The PDK used here is ASAP7 with modified .lib files: the timing, capacitance and power values were changed, while the .lef, .gds and wire RC files are unchanged. All results below are for the modified .lib, and differ from what the original PDK gives.

===== config.mk =====
export PLATFORM = asap7
export DESIGN_NAME = axi_lite_arbiter
export DESIGN_NICKNAME = d
export VERILOG_FILES = /design/src/rtl/axi_lite_pkg.sv /design/src/rtl/axi_lite_rr_arbiter.sv /design/src/rtl/axi_lite_arbiter.sv
export SDC_FILE = /design/constraint.sdc
export NUM_CORES = 1
export LEC_CHECK = 0
export BC_NLDM_LIB_FILES = /design/modified/asap7sc7p5t_AO_RVT_FF_nldm_211120.lib /design/modified/asap7sc7p5t_INVBUF_RVT_FF_nldm_220122.lib /design/modified/asap7sc7p5t_OA_RVT_FF_nldm_211120.lib /design/modified/asap7sc7p5t_SIMPLE_RVT_FF_nldm_211120.lib /design/modified/asap7sc7p5t_SEQ_RVT_FF_nldm_220123.lib
export BUFFER_PORTS_ARGS = -buffer_cell BUFx4_ASAP7_75t_R
export CAP_MARGIN = 20
export CORE_AREA = 1.5 1.5 13.9 14.1
export CORNER = BC
export DETAILED_ROUTE_END_ITERATION = 8
export DIE_AREA = 0 0 15.4 15.6
export MAX_ROUTING_LAYER = M5
export PLACE_DENSITY = 0.65
export RECOVER_POWER = 50
export REMOVE_ABC_BUFFERS = 1
export SETUP_SLACK_MARGIN = 2.0
export SYNTH_ARGS = -nofsm -noshare
export SYNTH_HDL_FRONTEND = slang
export SYNTH_SLANG_ARGS = --single-unit

===== constraint.sdc =====
# times in ps, capacitances in fF
create_clock -name aclk -period 280 [get_ports aclk]
set_input_delay 56 -clock aclk [delete_from_list [all_inputs] [get_ports aclk]]
set_output_delay 56 -clock aclk [all_outputs]
set_load 2 [all_outputs]

===== src/rtl/axi_lite_pkg.sv =====
// Shared AXI4-Lite arbiter types: bus widths, response codes and arbiter FSM states.
// Imported by axi_lite_rr_arbiter and axi_lite_arbiter.
package axi_lite_pkg;

  localparam int ADDR_WIDTH = 32;
  localparam int DATA_WIDTH = 32;

  typedef enum logic [1:0] {
    OKAY   = 2'b00,
    EXOKAY = 2'b01,
    SLVERR = 2'b10,
    DECERR = 2'b11
  } resp_t;

  typedef enum logic [2:0] {
    IDLE    = 3'd0,
    WR_ADDR = 3'd1,
    WR_RESP = 3'd2,
    RD_ADDR = 3'd3,
    RD_RESP = 3'd4
  } arb_state_t;

endpackage


===== src/rtl/axi_lite_rr_arbiter.sv =====
// Two-way grant selector, combinational: one-hot gnt from pending requests, zero when not enabled.
// On a tie the requester that was not granted last wins; last_grant=1 therefore favours requester 0.
module axi_lite_rr_arbiter
  import axi_lite_pkg::*;
(
  input  logic [1:0] req,
  input  logic       last_grant,
  input  logic       enable,
  output logic [1:0] gnt
);

  always_comb begin
    gnt = 2'b00;
    if (enable) begin
      unique case (req)
        2'b01:   gnt = 2'b01;
        2'b10:   gnt = 2'b10;
        2'b11:   gnt = last_grant ? 2'b01 : 2'b10;
        default: gnt = 2'b00;
      endcase
    end
  end

endmodule


===== src/rtl/axi_lite_arbiter.sv =====
// Two-requester AXI4-Lite arbiter, one whole transaction in flight; grant registered 1 cycle after request.
// Non-granted requester is held off (ready/valid 0); ARB_FIXED_PRIO_EN makes requester 0 win every tie.
module axi_lite_arbiter
  import axi_lite_pkg::*;
#(
  parameter int ADDR_W = ADDR_WIDTH,
  parameter int DATA_W = DATA_WIDTH
) (
  input  logic                aclk,
  input  logic                areset_n,

  input  logic [ADDR_W-1:0]   s0_awaddr,
  input  logic                s0_awvalid,
  output logic                s0_awready,
  input  logic [DATA_W-1:0]   s0_wdata,
  input  logic [DATA_W/8-1:0] s0_wstrb,
  input  logic                s0_wvalid,
  output logic                s0_wready,
  output resp_t               s0_bresp,
  output logic                s0_bvalid,
  input  logic                s0_bready,
  input  logic [ADDR_W-1:0]   s0_araddr,
  input  logic                s0_arvalid,
  output logic                s0_arready,
  output logic [DATA_W-1:0]   s0_rdata,
  output resp_t               s0_rresp,
  output logic                s0_rvalid,
  input  logic                s0_rready,

  input  logic [ADDR_W-1:0]   s1_awaddr,
  input  logic                s1_awvalid,
  output logic                s1_awready,
  input  logic [DATA_W-1:0]   s1_wdata,
  input  logic [DATA_W/8-1:0] s1_wstrb,
  input  logic                s1_wvalid,
  output logic                s1_wready,
  output resp_t               s1_bresp,
  output logic                s1_bvalid,
  input  logic                s1_bready,
  input  logic [ADDR_W-1:0]   s1_araddr,
  input  logic                s1_arvalid,
  output logic                s1_arready,
  output logic [DATA_W-1:0]   s1_rdata,
  output resp_t               s1_rresp,
  output logic                s1_rvalid,
  input  logic                s1_rready,

  output logic [ADDR_W-1:0]   m_awaddr,
  output logic                m_awvalid,
  input  logic                m_awready,
  output logic [DATA_W-1:0]   m_wdata,
  output logic [DATA_W/8-1:0] m_wstrb,
  output logic                m_wvalid,
  input  logic                m_wready,
  input  resp_t               m_bresp,
  input  logic                m_bvalid,
  output logic                m_bready,
  output logic [ADDR_W-1:0]   m_araddr,
  output logic                m_arvalid,
  input  logic                m_arready,
  input  logic [DATA_W-1:0]   m_rdata,
  input  resp_t               m_rresp,
  input  logic                m_rvalid,
  output logic                m_rready,

  output logic [1:0]          grant,
  output logic                busy
);

  arb_state_t state_q, state_d;
  logic [1:0] grant_q, grant_d;
  logic       aw_done_q, aw_done_d;
  logic       w_done_q, w_done_d;
  logic       last_grant;
  logic [1:0] req;
  logic [1:0] gnt;
  logic       sel;
  logic       g_awvalid, g_wvalid, g_bready, g_arvalid, g_rready;
  logic       aw_hs, w_hs, b_hs, ar_hs, r_hs;
  logic       aw_rdy, w_rdy, b_vld, ar_rdy, r_vld;

  assign req = {s1_awvalid | s1_arvalid, s0_awvalid | s0_arvalid};
  assign sel = grant_q[1];

  axi_lite_rr_arbiter u_rr (
    .req        (req),
    .last_grant (last_grant),
    .enable     (state_q == IDLE),
    .gnt        (gnt)
  );

`ifdef ARB_FIXED_PRIO_EN
  assign last_grant = 1'b1;
`else
  logic last_grant_q, last_grant_d;

  // Owner index is remembered only when its transaction completes.
  assign last_grant_d = (b_hs || r_hs) ? sel : last_grant_q;

  always_ff @(posedge aclk or negedge areset_n) begin
    if (!areset_n) begin
      last_grant_q <= 1'b1;
    end else begin
      last_grant_q <= last_grant_d;
    end
  end

  assign last_grant = last_grant_q;
`endif

  assign g_awvalid = sel ? s1_awvalid : s0_awvalid;
  assign g_wvalid  = sel ? s1_wvalid  : s0_wvalid;
  assign g_bready  = sel ? s1_bready  : s0_bready;
  assign g_arvalid = sel ? s1_arvalid : s0_arvalid;
  assign g_rready  = sel ? s1_rready  : s0_rready;

  assign m_awaddr = sel ? s1_awaddr : s0_awaddr;
  assign m_wdata  = sel ? s1_wdata  : s0_wdata;
  assign m_wstrb  = sel ? s1_wstrb  : s0_wstrb;
  assign m_araddr = sel ? s1_araddr : s0_araddr;

  always_comb begin
    m_awvalid = 1'b0;
    m_wvalid  = 1'b0;
    m_bready  = 1'b0;
    m_arvalid = 1'b0;
    m_rready  = 1'b0;
    unique case (state_q)
      WR_ADDR: begin
        m_awvalid = g_awvalid && !aw_done_q;
        m_wvalid  = g_wvalid  && !w_done_q;
      end
      WR_RESP: m_bready  = g_bready;
      RD_ADDR: m_arvalid = g_arvalid;
      RD_RESP: m_rready  = g_rready;
      default: ;
    endcase
  end

  assign aw_hs = m_awvalid && m_awready;
  assign w_hs  = m_wvalid  && m_wready;
  assign b_hs  = m_bvalid  && m_bready;
  assign ar_hs = m_arvalid && m_arready;
  assign r_hs  = m_rvalid  && m_rready;

  // Upstream handshake signals exist only for the owner and only in the matching phase.
  assign aw_rdy = (state_q == WR_ADDR) && !aw_done_q && m_awready;
  assign w_rdy  = (state_q == WR_ADDR) && !w_done_q  && m_wready;
  assign b_vld  = (state_q == WR_RESP) && m_bvalid;
  assign ar_rdy = (state_q == RD_ADDR) && m_arready;
  assign r_vld  = (state_q == RD_RESP) && m_rvalid;

  assign s0_awready = aw_rdy && grant_q[0];
  assign s1_awready = aw_rdy && grant_q[1];
  assign s0_wready  = w_rdy  && grant_q[0];
  assign s1_wready  = w_rdy  && grant_q[1];
  assign s0_bvalid  = b_vld  && grant_q[0];
  assign s1_bvalid  = b_vld  && grant_q[1];
  assign s0_arready = ar_rdy && grant_q[0];
  assign s1_arready = ar_rdy && grant_q[1];
  assign s0_rvalid  = r_vld  && grant_q[0];
  assign s1_rvalid  = r_vld  && grant_q[1];

  assign s0_bresp = m_bresp;
  assign s1_bresp = m_bresp;
  assign s0_rdata = m_rdata;
  assign s1_rdata = m_rdata;
  assign s0_rresp = m_rresp;
  assign s1_rresp = m_rresp;

  always_comb begin
    state_d   = state_q;
    grant_d   = grant_q;
    aw_done_d = aw_done_q;
    w_done_d  = w_done_q;
    unique case (state_q)
      IDLE: begin
        if (gnt != 2'b00) begin
          grant_d = gnt;
          // A requester holding both AW and AR is served write-first.
          state_d = (gnt[1] ? s1_awvalid : s0_awvalid) ? WR_ADDR : RD_ADDR;
        end
      end
      WR_ADDR: begin
        aw_done_d = aw_done_q || aw_hs;
        w_done_d  = w_done_q  || w_hs;
        if (aw_done_d && w_done_d) begin
          state_d   = WR_RESP;
          aw_done_d = 1'b0;
          w_done_d  = 1'b0;
        end
      end
      WR_RESP: begin
        if (b_hs) begin
          state_d = IDLE;
          grant_d = 2'b00;
        end
      end
      RD_ADDR: begin
        if (ar_hs) begin
          state_d = RD_RESP;
        end
      end
      RD_RESP: begin
        if (r_hs) begin
          state_d = IDLE;
          grant_d = 2'b00;
        end
      end
      default: begin
        state_d = IDLE;
        grant_d = 2'b00;
      end
    endcase
  end

  always_ff @(posedge aclk or negedge areset_n) begin
    if (!areset_n) begin
      state_q   <= IDLE;
      grant_q   <= 2'b00;
      aw_done_q <= 1'b0;
      w_done_q  <= 1'b0;
    end else begin
      state_q   <= state_d;
      grant_q   <= grant_d;
      aw_done_q <= aw_done_d;
      w_done_q  <= w_done_d;
    end
  end

  assign grant = grant_q;
  assign busy  = (state_q != IDLE);

endmodule


===== asap7_excerpts/config.mk =====
# From asap7/config.mk (excerpt)
# A value set with ?= is a default, which the design's own settings replace.
export DONT_USE_CELLS          = *x1p*_ASAP7* *xp*_ASAP7*
export DONT_USE_CELLS          += SDF* ICG*
export IO_PLACER_H             ?= M4
export IO_PLACER_V             ?= M5
export PLACE_DENSITY ?= 0.60
export MIN_ROUTING_LAYER       ?= M2
export MIN_CLK_ROUTING_LAYER   ?= M4
export MAX_ROUTING_LAYER       ?= M7

===== asap7_excerpts/tech.lef =====
# From asap7/lef/asap7_tech_1x_201209.lef (excerpt)
LAYER M2
  TYPE ROUTING ;
  DIRECTION HORIZONTAL ;
  WIDTH 0.018 ;
  PITCH 0.045 0.036 ;
END M2
LAYER M3
  TYPE ROUTING ;
  DIRECTION VERTICAL ;
  PITCH 0.036 ;
  WIDTH 0.018 ;
END M3
LAYER M4
  TYPE ROUTING ;
  DIRECTION HORIZONTAL ;
  PITCH 0.048 ;
  WIDTH 0.024 ;
END M4
LAYER M5
  TYPE ROUTING ;
  DIRECTION VERTICAL ;
  PITCH 0.048 ;
  WIDTH 0.024 ;
END M5
LAYER M6
  TYPE ROUTING ;
  DIRECTION HORIZONTAL ;
  PITCH 0.064 ;
  WIDTH 0.032 ;
END M6
LAYER M7
  TYPE ROUTING ;
  DIRECTION VERTICAL ;
  PITCH 0.064 ;
  WIDTH 0.032 ;
  TYPE ROUTING ;
  DIRECTION VERTICAL ;
END M7
# From asap7/lef/asap7sc7p5t_28_R_1x_220121a.lef (excerpt)
SITE asap7sc7p5t
  CLASS CORE ;
  SIZE 0.054 BY 0.270 ;
END asap7sc7p5t

===== asap7_excerpts/setRC.tcl =====
# From asap7/setRC.tcl (excerpt)
# kohm/um and fF/um, for estimates until the routed wires are extracted.
set_layer_rc -layer M2 -resistance 4.62311E-02 -capacitance 1.84542E-01
set_layer_rc -layer M3 -resistance 3.63251E-02 -capacitance 1.53955E-01
set_layer_rc -layer M4 -resistance 2.03083E-02 -capacitance 1.89434E-01
set_layer_rc -layer M5 -resistance 1.93005E-02 -capacitance 1.71593E-01
set_layer_rc -layer M6 -resistance 1.18619E-02 -capacitance 1.76146E-01
set_layer_rc -layer M7 -resistance 1.25311E-02 -capacitance 1.47030E-01
set_wire_rc -signal -resistance 3.23151E-02 -capacitance 1.73323E-01
set_wire_rc -clock -resistance 5.13971E-02 -capacitance 1.44549E-01

===== asap7_excerpts/modified/cells.lib =====
/* modified .lib: these are not the original PDK's values */
/* Excerpt of the modified library that the flow read. Cells: for some kinds of gate, the type with
   the most instances after synthesis of run 1. Some cells of the worst setup path after synthesis
   of run 1 are included. Delay tables are given for some arcs of that path, cut to the rows and
   columns near its slews and loads. The other tables are samples, cut to their first index points.
   Units and nominal conditions, the same in each file, are given once. Everything else is left out.
   */
/* /design/modified/asap7sc7p5t_AO_RVT_FF_nldm_211120.lib (modified) */
library (asap7sc7p5t_AO_RVT_FF_nldm_211120) {
  delay_model : table_lookup;
  capacitive_load_unit (1,ff);
  leakage_power_unit : "1pW";
  time_unit : "1ps";
  voltage_unit : "1V";
  nom_voltage : 0.77;
  lu_table_template (delay_template_7x7_x1) {
    variable_1 : input_net_transition;
    variable_2 : total_output_net_capacitance;
  }
  power_lut_template (power_template_7x7_x1) {
    variable_1 : input_transition_time;
    variable_2 : total_output_net_capacitance;
  }
  cell (AO21x1_ASAP7_75t_R) {
    area : 0.08748;
    leakage_power () {
      value : 30.3456;
    }
    pin (Y) {
      direction : output;
      function : "(A1 * A2) + (B)";
      max_capacitance : 46.08;
      timing () {
        related_pin : "A1";
        timing_sense : positive_unate;
        timing_type : combinational;
        cell_rise (delay_template_7x7_x1) {
          index_1 ("5, 10, 20");
          index_2 ("0.72, 1.44");
          values ( \
            "13.413, 15.8874", \
            "14.3681, 16.8465", \
            "15.9493, 18.4731" \
          );
        }
      }
      internal_power () {
        related_pin : "B";
        when : "(!A1 * !A2)";
        rise_power (power_template_7x7_x1) {
          index_1 ("5, 10");
          index_2 ("0.72, 1.44, 2.88");
          values ( \
            "0.0734922, 0.0769496, 0.0799479", \
            "0.0699634, 0.0728084, 0.0759118" \
          );
        }
      }
    }
    pin (A1) {
      direction : input;
      capacitance : 0.508407;
    }
    pin (A2) {
      direction : input;
      capacitance : 0.520022;
    }
    pin (B) {
      direction : input;
      capacitance : 0.52026;
    }
  }
}
/* /design/modified/asap7sc7p5t_INVBUF_RVT_FF_nldm_220122.lib (modified) */
library (asap7sc7p5t_INVBUF_RVT_FF_nldm_211120) {
  lu_table_template (delay_template_7x7_x1) {
    variable_1 : input_net_transition;
    variable_2 : total_output_net_capacitance;
  }
  power_lut_template (power_template_7x7_x1) {
    variable_1 : input_transition_time;
    variable_2 : total_output_net_capacitance;
  }
  cell (BUFx2_ASAP7_75t_R) {
    area : 0.0729;
    leakage_power () {
      value : 61.7548;
    }
    pin (Y) {
      direction : output;
      function : "A";
      max_capacitance : 92.16;
      internal_power () {
        related_pin : "A";
        rise_power (power_template_7x7_x1) {
          index_1 ("5, 10");
          index_2 ("1.44, 2.88");
          values ( \
            "0.123919, 0.129574", \
            "0.12021, 0.125134" \
          );
        }
      }
    }
    pin (A) {
      direction : input;
      capacitance : 0.490486;
    }
  }
  cell (BUFx6f_ASAP7_75t_R) {
    area : 0.1458;
    pin (Y) {
      direction : output;
      function : "A";
      max_capacitance : 184.32;
      timing () {
        related_pin : "A";
        timing_sense : positive_unate;
        timing_type : combinational;
        cell_rise (delay_template_7x7_x1) {
          index_1 ("10, 20, 40");
          index_2 ("5.76, 11.52");
          values ( \
            "17.1899, 20.6552", \
            "20.2301, 23.7104", \
            "24.4202, 27.9877" \
          );
        }
      }
    }
    pin (A) {
      direction : input;
      capacitance : 1.13319;
    }
  }
  cell (INVx1_ASAP7_75t_R) {
    area : 0.04374;
    leakage_power () {
      value : 12.7203;
    }
    pin (Y) {
      direction : output;
      function : "!A";
      max_capacitance : 46.08;
    }
    pin (A) {
      direction : input;
      capacitance : 0.752088;
    }
  }
  cell (INVx3_ASAP7_75t_R) {
    area : 0.0729;
    pin (Y) {
      direction : output;
      function : "!A";
      max_capacitance : 92.16;
      timing () {
        related_pin : "A";
        timing_sense : negative_unate;
        timing_type : combinational;
        cell_fall (delay_template_7x7_x1) {
          index_1 ("10, 20, 40");
          index_2 ("1.44, 2.88, 5.76, 11.52");
          values ( \
            "6.00632, 7.96247, 11.0687, 16.5251", \
            "7.45219, 10.1315, 14.2304, 20.556", \
            "9.2464, 12.7632, 18.2812, 26.7106" \
          );
        }
      }
    }
    pin (A) {
      direction : input;
      capacitance : 2.15539;
    }
  }
}
/* /design/modified/asap7sc7p5t_OA_RVT_FF_nldm_211120.lib (modified) */
library (asap7sc7p5t_OA_RVT_FF_nldm_211120) {
  lu_table_template (delay_template_7x7_x1) {
    variable_1 : input_net_transition;
    variable_2 : total_output_net_capacitance;
  }
  cell (OA21x2_ASAP7_75t_R) {
    area : 0.10206;
    leakage_power () {
      value : 72.2197;
    }
    pin (Y) {
      direction : output;
      function : "(A1 * B) + (A2 * B)";
      max_capacitance : 92.16;
      timing () {
        related_pin : "A2";
        timing_sense : positive_unate;
        timing_type : combinational;
        cell_rise (delay_template_7x7_x1) {
          index_1 ("5, 10");
          index_2 ("1.44, 2.88");
          values ( \
            "21.3, 24.8552", \
            "23.2296, 26.7842" \
          );
        }
      }
    }
    pin (A1) {
      direction : input;
      capacitance : 0.507053;
    }
    pin (A2) {
      direction : input;
      capacitance : 0.531762;
    }
    pin (B) {
      direction : input;
      capacitance : 0.521783;
    }
  }
}
/* /design/modified/asap7sc7p5t_SIMPLE_RVT_FF_nldm_211120.lib (modified) */
library (asap7sc7p5t_SIMPLE_RVT_FF_nldm_250407) {
  lu_table_template (delay_template_7x7) {
    variable_1 : input_net_transition;
    variable_2 : total_output_net_capacitance;
  }
  power_lut_template (power_template_7x7) {
    variable_1 : input_transition_time;
    variable_2 : total_output_net_capacitance;
  }
  cell (AND2x2_ASAP7_75t_R) {
    area : 0.08748;
    cell_leakage_power : 41.1253;
    leakage_power () {
      value : 41.1253;
    }
    pin (Y) {
      direction : output;
      function : "(A * B)";
      max_capacitance : 92.16;
      internal_power () {
        related_pin : "B";
        rise_power (power_template_7x7) {
          index_1 ("5, 10");
          index_2 ("1.44, 2.88");
          values ( \
            "0.542826, 0.560953", \
            "0.534617, 0.550462" \
          );
        }
      }
    }
    pin (A) {
      direction : input;
      capacitance : 0.616424;
    }
    pin (B) {
      direction : input;
      capacitance : 0.628942;
    }
  }
  cell (AND3x4_ASAP7_75t_R) {
    area : 0.20412;
    pin (Y) {
      direction : output;
      function : "(A * B * C)";
      max_capacitance : 184.32;
      timing () {
        related_pin : "C";
        timing_sense : positive_unate;
        timing_type : combinational;
        cell_rise (delay_template_7x7) {
          index_1 ("10, 20");
          index_2 ("2.88, 5.76");
          values ( \
            "30.5376, 34.7025", \
            "32.536, 36.6964" \
          );
        }
      }
    }
    pin (A) {
      direction : input;
      capacitance : 1.18293;
    }
    pin (B) {
      direction : input;
      capacitance : 1.13437;
    }
    pin (C) {
      direction : input;
      capacitance : 1.17305;
    }
  }
  cell (NAND2x1_ASAP7_75t_R) {
    area : 0.08748;
    cell_leakage_power : 32.8603;
    leakage_power () {
      value : 32.8603;
    }
    pin (Y) {
      direction : output;
      function : "(!A) + (!B)";
      max_capacitance : 46.08;
    }
    pin (A) {
      direction : input;
      capacitance : 1.1653;
    }
    pin (B) {
      direction : input;
      capacitance : 1.16699;
    }
  }
  cell (NAND2x2_ASAP7_75t_R) {
    area : 0.1458;
    pin (Y) {
      direction : output;
      function : "(!A) + (!B)";
      max_capacitance : 92.16;
      timing () {
        related_pin : "A";
        timing_sense : negative_unate;
        timing_type : combinational;
        cell_rise (delay_template_7x7) {
          index_1 ("5, 10");
          index_2 ("1.44, 2.88, 5.76");
          values ( \
            "7.54819, 9.52547, 13.3636", \
            "9.16165, 11.1509, 15.0135" \
          );
        }
      }
    }
    pin (A) {
      direction : input;
      capacitance : 2.26702;
    }
    pin (B) {
      direction : input;
      capacitance : 2.3995;
    }
  }
  cell (NOR2x1_ASAP7_75t_R) {
    area : 0.08748;
    cell_leakage_power : 31.6523;
    leakage_power () {
      value : 31.6523;
    }
    pin (Y) {
      direction : output;
      function : "(!A * !B)";
      max_capacitance : 46.08;
      timing () {
        related_pin : "A";
        timing_sense : negative_unate;
        timing_type : combinational;
        cell_rise (delay_template_7x7) {
          index_1 ("5, 10, 20");
          index_2 ("0.72, 1.44, 2.88");
          values ( \
            "10.4339, 13.3389, 19.0207", \
            "12.3081, 15.3058, 21.016", \
            "14.7226, 18.2967, 24.6416" \
          );
        }
      }
    }
    pin (A) {
      direction : input;
      capacitance : 1.23107;
    }
    pin (B) {
      direction : input;
      capacitance : 1.24773;
    }
  }
  cell (OR3x1_ASAP7_75t_R) {
    area : 0.08748;
    cell_leakage_power : 37.1314;
    leakage_power () {
      value : 37.1314;
    }
    pin (Y) {
      direction : output;
      function : "(A) + (B) + (C)";
      max_capacitance : 46.08;
    }
    pin (A) {
      direction : input;
      capacitance : 0.594862;
    }
    pin (B) {
      direction : input;
      capacitance : 0.558;
    }
    pin (C) {
      direction : input;
      capacitance : 0.588104;
    }
  }
  cell (OR4x1_ASAP7_75t_R) {
    area : 0.10206;
    pin (Y) {
      direction : output;
      function : "(A) + (B) + (C) + (D)";
      max_capacitance : 46.08;
      timing () {
        related_pin : "C";
        timing_sense : positive_unate;
        timing_type : combinational;
        cell_fall (delay_template_7x7) {
          index_1 ("10, 20, 40");
          index_2 ("0.72, 1.44, 2.88");
          values ( \
            "38.0795, 42.297, 49.2203", \
            "40.677, 44.8892, 51.8129", \
            "45.0505, 49.422, 56.4324" \
          );
        }
      }
    }
    pin (A) {
      direction : input;
      capacitance : 0.597806;
    }
    pin (B) {
      direction : input;
      capacitance : 0.558417;
    }
    pin (C) {
      direction : input;
      capacitance : 0.557224;
    }
    pin (D) {
      direction : input;
      capacitance : 0.573703;
    }
  }
  cell (TIEHIx1_ASAP7_75t_R) {
    area : 0.04374;
    cell_leakage_power : 0.67458;
    leakage_power () {
      value : 0.67458;
    }
    pin (H) {
      direction : output;
      function : "1";
    }
  }
}
/* /design/modified/asap7sc7p5t_SEQ_RVT_FF_nldm_220123.lib (modified) */
library (asap7sc7p5t_SEQ_RVT_FF_nldm_220123) {
  lu_table_template (delay_template_7x7) {
    variable_1 : input_net_transition;
    variable_2 : total_output_net_capacitance;
  }
  cell (DFFASRHQNx1_ASAP7_75t_R) {
    area : 0.37908;
    leakage_power () {
      value : 143.003;
    }
    pin (QN) {
      direction : output;
      function : "IQN";
      max_capacitance : 46.08;
      timing () {
        related_pin : "CLK";
        timing_sense : non_unate;
        timing_type : rising_edge;
        cell_rise (delay_template_7x7) {
          index_1 ("5, 10");
          index_2 ("0.72, 1.44");
          values ( \
            "55.0464, 60.3089", \
            "57.3039, 62.5815" \
          );
        }
      }
    }
    pin (CLK) {
      direction : input;
      capacitance : 0.4629;
    }
    pin (D) {
      direction : input;
      capacitance : 0.573555;
    }
    pin (RESETN) {
      direction : input;
      capacitance : 0.738676;
    }
    pin (SETN) {
      direction : input;
      capacitance : 1.0713;
    }
    ff (IQN,IQNN) {
      clear : "!SETN";
      clocked_on : "CLK";
      next_state : "!D";
      preset : "!RESETN";
    }
  }
}

# results with the modified .lib
* Cells and area after synthesis of run 1, for the excerpt's cell types
** Cells by type
- AO21x1 :: number 114, area of all instances 9.973 µm²
- AND2x2 :: number 110, area of all instances 9.623 µm²
- BUFx2 :: number 96, area of all instances 6.998 µm²
- INVx1 :: number 12, area of all instances 0.525 µm²
- DFFASRHQNx1 :: number 8, area of all instances 3.033 µm²
- NAND2x1 :: number 8, area of all instances 0.700 µm²
- OR3x1 :: number 5, area of all instances 0.437 µm²
- BUFx6f :: number 4, area of all instances 0.583 µm²
- OA21x2 :: number 4, area of all instances 0.408 µm²
- NOR2x1 :: number 2, area of all instances 0.175 µm²
- AND3x4 :: number 1, area of all instances 0.204 µm²
- NAND2x2 :: number 1, area of all instances 0.146 µm²
- OR4x1 :: number 1, area of all instances 0.102 µm²
- INVx3 :: number 1, area of all instances 0.073 µm²
- TIEHIx1 :: number 1, area of all instances 0.044 µm²
- types not in the excerpt (10) :: number 26, area of all instances 2.610 µm²
- total :: number 394, area of all instances 35.634 µm²

* Cell delays on the worst setup path before layout of run 1
No wires, ideal clock.
** Start of the path
- Path type :: register to register
- Clock arrival at the launching flip-flop :: 0.0 ps
** Arc by arc
- DFFASRHQNx1 :: arc CLK to QN, transitions rise to rise, slew at the input 0.0 ps, fanout 1, load 1.13 fF, cell delay 55.8 ps, arrival at the output 55.8 ps
- BUFx6f :: arc A to Y, transitions rise to rise, slew at the input 24.3 ps, fanout 8, load 6.29 fF, cell delay 21.5 ps, arrival at the output 77.3 ps
- AND3x4 :: arc C to Y, transitions rise to rise, slew at the input 12.0 ps, fanout 4, load 4.19 fF, cell delay 32.8 ps, arrival at the output 110.1 ps
- INVx3 :: arc A to Y, transitions rise to fall, slew at the input 17.5 ps, fanout 3, load 3.08 fF, cell delay 9.9 ps, arrival at the output 120.0 ps
- OR4x1 :: arc C to Y, transitions fall to fall, slew at the input 11.6 ps, fanout 1, load 0.36 fF, cell delay 36.4 ps, arrival at the output 156.3 ps
- OA211x2 :: arc C to Y, transitions fall to fall, slew at the input 11.8 ps, fanout 1, load 1.13 fF, cell delay 40.1 ps, arrival at the output 196.4 ps
- BUFx6f :: arc A to Y, transitions fall to fall, slew at the input 14.7 ps, fanout 5, load 5.06 fF, cell delay 19.1 ps, arrival at the output 215.5 ps
- NAND2x2 :: arc A to Y, transitions fall to rise, slew at the input 9.4 ps, fanout 2, load 1.42 fF, cell delay 8.9 ps, arrival at the output 224.5 ps
- OA21x2 :: arc A2 to Y, transitions rise to rise, slew at the input 9.9 ps, fanout 1, load 0.57 fF, cell delay 21.0 ps, arrival at the output 245.5 ps
** End of the path
- Data arrival time :: 245.5 ps
- Required time :: 257.9 ps
- Path slack :: 12.4 ps

# results with the modified .lib
==> results of run 1 <==
power by group:
part	leakage, µW	internal [µW]	total, µW	switching, µW
Sequential	0.000673	57.2	74.1	16.9
Clock	0.000162	14.0	29.3	15.3
Combinational	0.0418	785	1510	728
Total	0.0427	856	1620	760
sequential cells by signal (all words and copies together) (netlist names):
signal,cells
grant,2
w_done_q,1
last_grant,1
state_q,3
aw_done_q,1
layer usage:
| layer | share of wire (%) | routed length (µm) | up-vias |
|---|---|---|---|
| M7 | 0 | 0 | - |
| M6 | 0 | 0 | 0 |
| M5 | 12 | 289 | 0 |
| M4 | 25 | 600 | 305 |
| M3 | 35 | 835 | 526 |
| M2 | 29 | 694 | 2350 |
| M1 | - | - | 1844 |
cell type report:
class	count	area, µm²	area share [%]
Clock buffer	3	0.306	0.363
Inverter	13	0.729	0.863
Multi-Input combinational cell	272	30.2	35.7
Sequential cell	8	3.03	3.59
Tap cell	92	2.68	3.18
Tie cell	8	0.350	0.414
Timing Repair Buffer	398	46.9	55.5
Timing Repair inverter	2	0.262	0.311
logic make-up (layout without fill, tap and decap cells):
family / after synthesis / count (layout)
flip-flops: 8 / 8
other: 1 / 8
buffers and inverters: 113 / 416
AND/OR/NAND/NOR: 147 / 147
AO/OA/AOI/OAI: 125 / 125
stage by stage:
| step | setup WS, ps | setup TNS, ps | hold slack (ps) |
|---|---|---|---|
| final | -11.7 | -791 | 4.61 |
| after global routing | -19.3 | -1571 | 3.97 |
| after CTS | -11.7 | -662 | 4.30 |
| after detailed placement | 7.29 | 0 | 58.0 |
| after global placement | 11.7 | 0 | 58.2 |
| after floorplan | -665 | -71067 | 17.6 |
worst max path at each step:
stage                     depth (start not counted)     endpoint
after floorplan                                   6   state_q[1]
after global placement                            5   s1_awready
after detailed placement                          5   s1_awready
after CTS                                         6   m_wdata[1]
after global routing                              6  m_awaddr[2]
final                                             6  m_araddr[6]
layout by cell type, fill, tap and decap left out:
cell	instances
OR3x1	5
OR2x2	1
AOI21x1	2
NOR2x1	1
OAI21x1	1
AND5x1	1
BUFx4	227
NOR2x2	1
AO21x2	2
INVx8	2
DFFASRHQNx1	8
AND3x2	1
OA21x2	4
AND3x1	8
BUFx12f	26
BUFx4f	98
AO21x1	112
AND2x4	91
NAND2x2	2
TIEHIx1	8
AND3x4	4
AO32x1	2
INVx3	1
BUFx6f	24
INVx6	1
NAND2x1	7
INVx2	2
BUFx3	26
INVx1	9
OA211x2	2
AND2x2	19
AND4x2	1
OR4x1	1
AND4x1	4
worst max-delay path, stage by stage (launching register included):
cell and delay (ps):
DFFASRHQNx1 66, BUFx6f 26, BUFx12f 19, BUFx4f 22
AND2x4 22, AO21x1 18, BUFx4f 17
timing repair:
item	4_1_cts	5_1_grt
pin swaps	86	41
endpoints found under the setup margin	115	120
gates cloned	24	2
setup buffers	21	7
hold endpoints to repair	0	0
resized for setup	271	56
==> run metrics, run 1 <==
post-synthesis simple-gate area fraction 37.0%; Cell Area, Synth 35.6 µm²; HP Class input pin to async pin; fill count ~760; via count 5025; clk slew on worst S/H paths 12 ps; min Tclk post-route 292 ps; asr flop ratio synth 100%; Core Region 154 µm²; reg2reg start grant[1]; die width 15.4 µm; hold buffer count at cts 0; Die H 15.6 µm; MaxCap Viol Count 0; M4 usage 14.8%; P&R area growth vs syn 137%; CTS tree built; top post-synthesis cells by count 114 x AO21x1, 110 x AND2x2, 96 x BUFx2; # nets final 959; CTS Root Cell BUFx4; dominant cell type by area after synthesis AO21x1; share of the synthesized area in the top cell type about 28%; H-tree levels 1; pwr/cell area between 15000 and 20000 mW/mm²; total clock sinks 8; Max VDD drop approximately 0.0040 V; Site Rows between 40 and 50; GRT Max-Usage Layer M2; Post-Place Cells 740; final WL 2420 µm; GPL Wtd Cong approximately 0.70; # DRC 0; TritonCTS Buffers 3; post-synthesis compound-gate area fraction 31.4%; 1st-iter DRT viols 92; Antenna Cells 0; grt ovf 0; Leakage ~0.043 µW; Synth Flop Type DFFASRHQNx1; GRT M3 Usage 17.8%; pin count of the biggest net entering global routing 33; HPWL Detailed 1900 µm; vias in the first global route about 5300; Global Route Usage Sum 14.7%; failing checks setup timing; Final Cycle Share 104%; final core occ between 50% and 60%; xor/xnor share of the synthesized area 0%; maximum clock frequency between 3 and 4 GHz; Worst setup startpoint grant[1]; Slew Viols, Final 0; Slew headroom 78.7%; Tightest Pin Transition between 60 and 70 ps; sequential share of the synthesized area under 10%; required time of the critical path 224 ps; Area contributors post-synth AO21x1 28%, AND2x2 27%, BUFx2 20%; worst clock skew 1.32 ps; adder-cell share of the synthesized area 0%; R2R cell count 9; RSZ-0062 raised after global routing yes; R2R Path End state_q[0]; Area after DPL 66.6 µm²; Pwr Total 1620 µW; M2 Track Usage GR 18.1%; CP endpoint kind output port; Starting Density ~23%; CP Class register to output port; fin area 84.4 µm²; most frequent cell after synthesis AO21x1; Routed WL per cell about 3.0 µm; average cell area after synthesis 0.0904 µm²; Worst setup SP type register; Netlist cell types 25; PortBufs 334; crit path DAT roughly 240 ps; worst-path fanout max 6; Clk Latency, worst-skew pair between 40 and 50 ps; Routed Antenna Nets 0; final setup fails 110; reg2reg setup slack -11 ps; clock buffer depth 2; first-pass GRT wire length 3320 µm; Post-Synthesis Cells 394; Vias/cell ~6.3; status complete, but fails checks; share of post-route cells with drive strength above 1 76.0%; I/O pin count around 440; largest family of logic cells by synthesized area simple AND/OR/NAND/NOR gates; Final Hold Viols 0; DRT Pass-1 Iters 4; DIE AREA 240 µm²; Final Non-Filler Cells 796; number of synthesized register bits 8; setup ws final -11.7 ps; Yosys warnings 1
Power figures use the tool's default switching activity.
==> run 2, diff against run 1 <==
- PLACE_DENSITY: 0.65 -> 0.67
# results with the modified .lib
==> run 2 against run 1 <==
Net effect:
- the flow still finishes with violations (setup timing)
- worst hold slack gained 0.32 ps
- setup slack lost 1.3 ps
- sequential share of layout area grew 0.13 points
- register-to-register slack gained 2 ps
- via count is essentially flat
- count of clock-buffer cells in the layout is the same
- wire length shrank 1.5%
- cell count shrank 1.4%
==> run metrics, run 2 (synthesis results as in run 1) <==
worst clock skew 1.11 ps (-0.211 ps); Max VDD drop 0.00485 V (+20%); Antenna Cells 0 (unchanged); Core Region 154 µm² (unchanged); crit path DAT 237 ps (about the same); HPWL Detailed 1910 µm (+0.75%); DR WL M3 820 µm (-1.8%); first-pass GRT wire length 3220 µm (-3.0%); required time of the critical path 224 ps (about the same); I/O pin count 443 (unchanged); fin area 81.6 µm² (-3.4%); Most flops, register state_q; R2R cell count 9 (unchanged); Slew headroom 79.7% (+0.98 points); RSZ-0062 raised after global routing yes; Routed WL per cell 3.04 µm (-0.11%); Pwr Total 1540 µW (-4.4%); pin count of the biggest net entering global routing 26 (-21%); reg2reg setup slack -9 ps (+2 ps); Worst setup SP type register; hold buffer count at cts 0 (unchanged); Leakage 0.0403 µW (-5.5%); CTS tree built; TritonCTS Buffers 3 (unchanged); Slew Viols, Final 0 (unchanged); clk slew on worst S/H paths 11 ps (about the same); 1st-iter DRT viols 71 (-23%); P&R area growth vs syn 129%; CP Class register to output port; setup ws final -13.0 ps (-1.30 ps); Final Hold Viols 0 (unchanged); most common cell after layout, fill and taps aside BUFx4; HP Class input pin to async pin; Area after DPL 66.8 µm² (+0.39%); wl on M2 682 µm (-1.7%); number of flip-flops in the largest register 3 (unchanged); clock buffer depth 2 (unchanged); Final Cycle Share 105% (+0.46 points); reg2reg start grant[1]; share of post-route cells with drive strength above 1 75.3% (-0.67 points); via count 5022 (-0.060%); R2R Path End state_q[1]; Tightest Pin Transition 65.0 ps (-3.13 ps); PortBufs 334 (unchanged); Clk Latency, worst-skew pair 41 ps (about the same); GPL Wtd Cong 0.683 (-1.8%); Starting Density 23.2% (unchanged); fill count 739 (-3.1%); die width 15.4 µm (unchanged); failing checks setup timing; crit path to m_araddr[3]; status complete, but fails checks; maximum clock frequency 3.41 GHz (-0.44%); vias in the first global route 5146 (-3.4%); DIE AREA 240 µm² (unchanged); Vias/cell 6.40 (+1.3%); # nets final 948 (-1.1%); final core occ 53.1% (-1.9 points); Site Rows 46 (unchanged); H-tree levels 1 (unchanged); Worst setup startpoint grant[1]; pre-CTS setup slack 7.60 ps (+0.314 ps); pwr/cell area 18900 mW/mm² (-1.1%); total clock sinks 8 (unchanged); # DRC 0 (unchanged); Routed Antenna Nets 0 (unchanged); commonest non-fill, non-tap cells in the layout 262 x BUFx4, 113 x AO21x1, 87 x AND2x4; final setup fails 114 (+3.6%); MaxCap Viol Count 0 (unchanged); CP endpoint kind output port; Highest Signal Layer M5; grt ovf 0 (unchanged); CTS Root Cell BUFx4; Final Non-Filler Cells 785 (-1.4%); final WL 2380 µm (-1.5%); Post-Place Cells 743 (+0.41%); DRT Pass-1 Iters 4 (unchanged); routed wl M4 585 µm (-2.5%); worst-path fanout max 10 (+4); Die H 15.6 µm (unchanged); min Tclk post-route 293 ps (+1.30 ps); Global Route Usage Sum 14.3% (-0.42 points)
[run 2: report_power, final]
group | total [µW] | switching (µW) | internal [µW]
combinational | 1440 | 702 | 739
clock | 27.5 | 13.5 | 14.0
sequential | 75.2 | 17.9 | 57.3
[run 2: critical path, stage by stage (launching register included)]
cell and delay [ps]:
DFFASRHQNx1 62, BUFx6f 26, BUFx3 23, BUFx12f 20, AND2x2 23, AO21x1 17, BUFx4 23
[run 2: worst min path at each step]
stage,startpoint,endpoint,slack (ps),cells after the start
2_1_floorplan,areset_n,last_grant,18,0
3_3_place_gp,areset_n,last_grant,58,1
3_5_place_dp,areset_n,last_grant,58,1
4_1_cts,areset_n,grant[1],5,1
5_1_grt,areset_n,grant[1],5,1
6_report,areset_n,grant[1],5,1
[run 2: metrics by stage]
stage	hold WS, ps	TNS (ps)
CTS	5.30	-663
finish	4.93	-701
global placement	58.4	0
detailed placement	58.5	0
floorplan	17.6	-71067
global route	4.93	-1552
[run 2: routing by layer]
metal,vias to the layer above,global-route usage (%)
M1,1823,-
M6,0,-
M5,0,6.59
M4,319,13.7
M7,-,-
M2,2338,18.3
M3,542,17.1
[run 2: final cells by class]
cell class / instances / area, µm² / area share (%)
Tap cell: 92 / 2.68 / 3.29
Tie cell: 8 / 0.350 / 0.429
Clock buffer: 3 / 0.306 / 0.375
Timing Repair inverter: 2 / 0.233 / 0.286
Inverter: 13 / 0.773 / 0.947
Multi-Input combinational cell: 273 / 30.0 / 36.8
Timing Repair Buffer: 386 / 44.2 / 54.2
Sequential cell: 8 / 3.03 / 3.72
[run 2: what timing repair did]
item / in CTS / in global routing
hold endpoints to repair: 0 / 0
pin swaps: 28 / 60
gates cloned: 15 / 3
endpoints found under the setup margin: 116 / 120
gates resized for setup: 135 / 125
setup buffers: 15 / 6
==> run 3, diff against run 2 <==
==> constraint.sdc (replaced) <==
# times in ps, capacitances in fF
create_clock -name aclk -period 280 [get_ports aclk]
set_input_delay 56 -clock aclk [delete_from_list [all_inputs] [get_ports aclk]]
set_output_delay 56 -clock aclk [all_outputs]
set_load 1 [all_outputs]
# results with the modified .lib
==> run 3 against run 2 <==
Net effect:
- the flow still finishes with violations (setup timing)
- non-clock buffer count up 1
- design area down 5.0%
- wire length down 4.1%
- worst hold slack worse by 0.17 ps
- count of clock-buffer cells in the layout unchanged
- combinational power down 14%
- critical endpoint is now m_rready
- largest power group unchanged
==> run metrics, run 3 (synthesis results as in run 1) <==
Global Route Usage Sum 14.0% (-0.28 points); Area after DPL 66.7 µm² (-0.13%); DR WL M3 779 µm (-5.0%); CP Class register to output port; MaxCap Viol Count 0 (unchanged); R2R cell count 9 (unchanged); Vias/cell 6.39 (-0.16%); Clk Latency, worst-skew pair 41 ps (about the same); required time of the critical path 224 ps (about the same); CP endpoint kind output port; GPL Wtd Cong 0.688 (+0.73%); FF/Latch Area 3.03 µm² (unchanged); Routed WL per cell 2.92 µm (-3.9%); Worst setup startpoint grant[1]; P&R area growth vs syn 118%; worst clock skew 1.08 ps (-0.0289 ps); Die H 15.6 µm (unchanged); critical path's largest stage delay 66 ps (+4 ps); number of flip-flops in the largest register 3 (unchanged); Slew Viols, Final 0 (unchanged); switch share 44.8% (-2.7 points); area of the multi-input gates 28.4 µm² (-5.3%); crit path DAT 238 ps (about the same); commonest non-fill, non-tap cells in the layout 278 x BUFx4, 112 x AO21x1, 61 x AND2x4, 61 x BUFx4f, 49 x AND2x2; min Tclk post-route 294 ps (+1.29 ps); Most flops, register state_q; CTS Root Cell BUFx4; DIE AREA 240 µm² (unchanged); Core Region 154 µm² (unchanged); final core occ 50.5% (-2.6 points); reg2reg start grant[1]; final WL 2290 µm (-4.1%); Routed Antenna Nets 0 (unchanged); crit path cell chain BUFx6f > BUFx6f > AND2x4 > AO21x1 > AND2x2 > BUFx6f; status complete, but fails checks; I/O pin count 443 (unchanged); Worst setup SP type register; pwr/cell area 17300 mW/mm² (-8.7%); crit path to m_rready; CTS tree built; Gate power share 92.2% (-1.2 points); Tightest Pin Transition 65.3 ps (+0.242 ps); first-pass GRT wire length 3170 µm (-1.5%); fill count 772 (+4.5%); Worst path most repeated cell BUFx6f; Final Hold Viols 0 (unchanged); DRT Pass-1 Iters 3 (-1); TritonCTS Buffers 3 (unchanged); most common cell after layout, fill and taps aside BUFx4; Slew headroom 79.6% (about the same); PortBufs 334 (unchanged); H-tree levels 1 (unchanged); total clock sinks 8 (unchanged); Site Rows 46 (unchanged); grt ovf 0 (unchanged); clk slew on worst S/H paths 12 ps (about the same); clock buffer depth 2 (unchanged); Antenna Cells 0 (unchanged); fin area 77.5 µm² (-5.0%); vias in the first global route 5148 (+0.039%); die width 15.4 µm (unchanged); failing checks setup timing; HPWL Detailed 1900 µm (-0.77%); R2R Path End state_q[1]; final setup fails 111 (-2.6%); # DRC 0 (unchanged); Slowest cell on crit path DFFASRHQNx1; cell-internal power 739 µW (-8.9%); pin count of the biggest net entering global routing 51 (+96%); Leakage 0.0369 µW (-8.5%); worst-path fanout max 9 (-1); 1st-iter DRT viols 102 (+44%); HP Class input pin to async pin; maximum clock frequency 3.40 GHz (-0.44%); # nets final 946 (-0.21%); Max VDD drop 0.00515 V (+6.0%); RSZ-0062 raised after global routing yes; Final Cycle Share 105% (+0.46 points); Sequential Power Share 5.6% (+0.7 points); wl on M2 699 µm (+2.5%); setup ws final -14.3 ps (-1.29 ps); via count 5001 (-0.42%); share of post-route cells with drive strength above 1 75.5% (+0.22 points); Starting Density 23.2% (unchanged); reg2reg setup slack -8 ps (about the same); clock power share 2.1% (+0.3 points); Sw Pwr 600 µW (-18%); routed wl M4 514 µm (-12%)
run 3: cell count changes in the layout (fill, tap and decap cells not counted), sizes merged:
cell / change
NOR2: -1
INV: -2
BUF: +1
run 3: worst min path at each step:
stage | slack (ps) | to | cells past startpoint
2_1_floorplan | 18 | last_grant | 0
3_3_place_gp | 58 | last_grant | 1
3_5_place_dp | 59 | last_grant | 1
4_1_cts | 5 | grant[1] | 1
5_1_grt | 5 | grant[1] | 1
6_report | 5 | grant[1] | 1
run 3: worst max-delay path, delay by kind of cell (launching register included):
kind            cells  cell delay (ps)
compound gates      1               21
flops               1               66
buf+inv             3               64
simple gates        2               44
run 3: layout make-up:
class | count | share of cell area, %
clock buffer | 3 | 0.395
inverter | 13 | 0.959
multi-input combinational | 272 | 36.7
sequential | 8 | 3.91
tap | 92 | 3.46
tie | 8 | 0.451
timing repair buffer | 387 | 54.1
run 3: per-layer routing:
metal	track usage, %	vias to the layer above	share of wire (%)
M3	16.7	529	34
M5	6.48	0	13
M4	12.4	317	22
M6	-	0	0
M1	-	1818	-
M2	18.8	2337	31
M7	-	-	0
run 3: stage by stage:
| step | total power [µW] | TNS (ps) | setup WS, ps | std cells | hold WS (ps) |
|---|---|---|---|---|---|
| 2_1_floorplan | 684 | -69943 | -660 | 301 | 17.6 |
| 3_3_place_gp | 1040 | 0 | 8.11 | 742 | 58.5 |
| 3_5_place_dp | 1050 | 0 | 3.44 | 742 | 59.5 |
| 4_1_cts | 1300 | -721 | -13.9 | 773 | 4.99 |
| 5_1_grt | 1400 | -1417 | -20.6 | 783 | 5.13 |
| 6_report | 1340 | -795 | -14.3 | 783 | 4.76 |
run 3: power groups by stage:
stage / sequential, µW / combinational [µW] / clock [µW]
after floorplan: 133 / 551 / 0
after global placement: 78.3 / 962 / 0
after detailed placement: 79.2 / 966 / 0
after CTS: 74.9 / 1200 / 28.5
after global routing: 77.0 / 1290 / 29.8
final: 75.4 / 1240 / 28.4
run 3: timing repair:
action,in CTS,in global routing
resized for setup,154,27
pin swaps,30,46
hold buffers,0,0
gates cloned,6,1
endpoints found under the hold margin,0,0
setup endpoints to repair,116,121
setup buffers,22,10
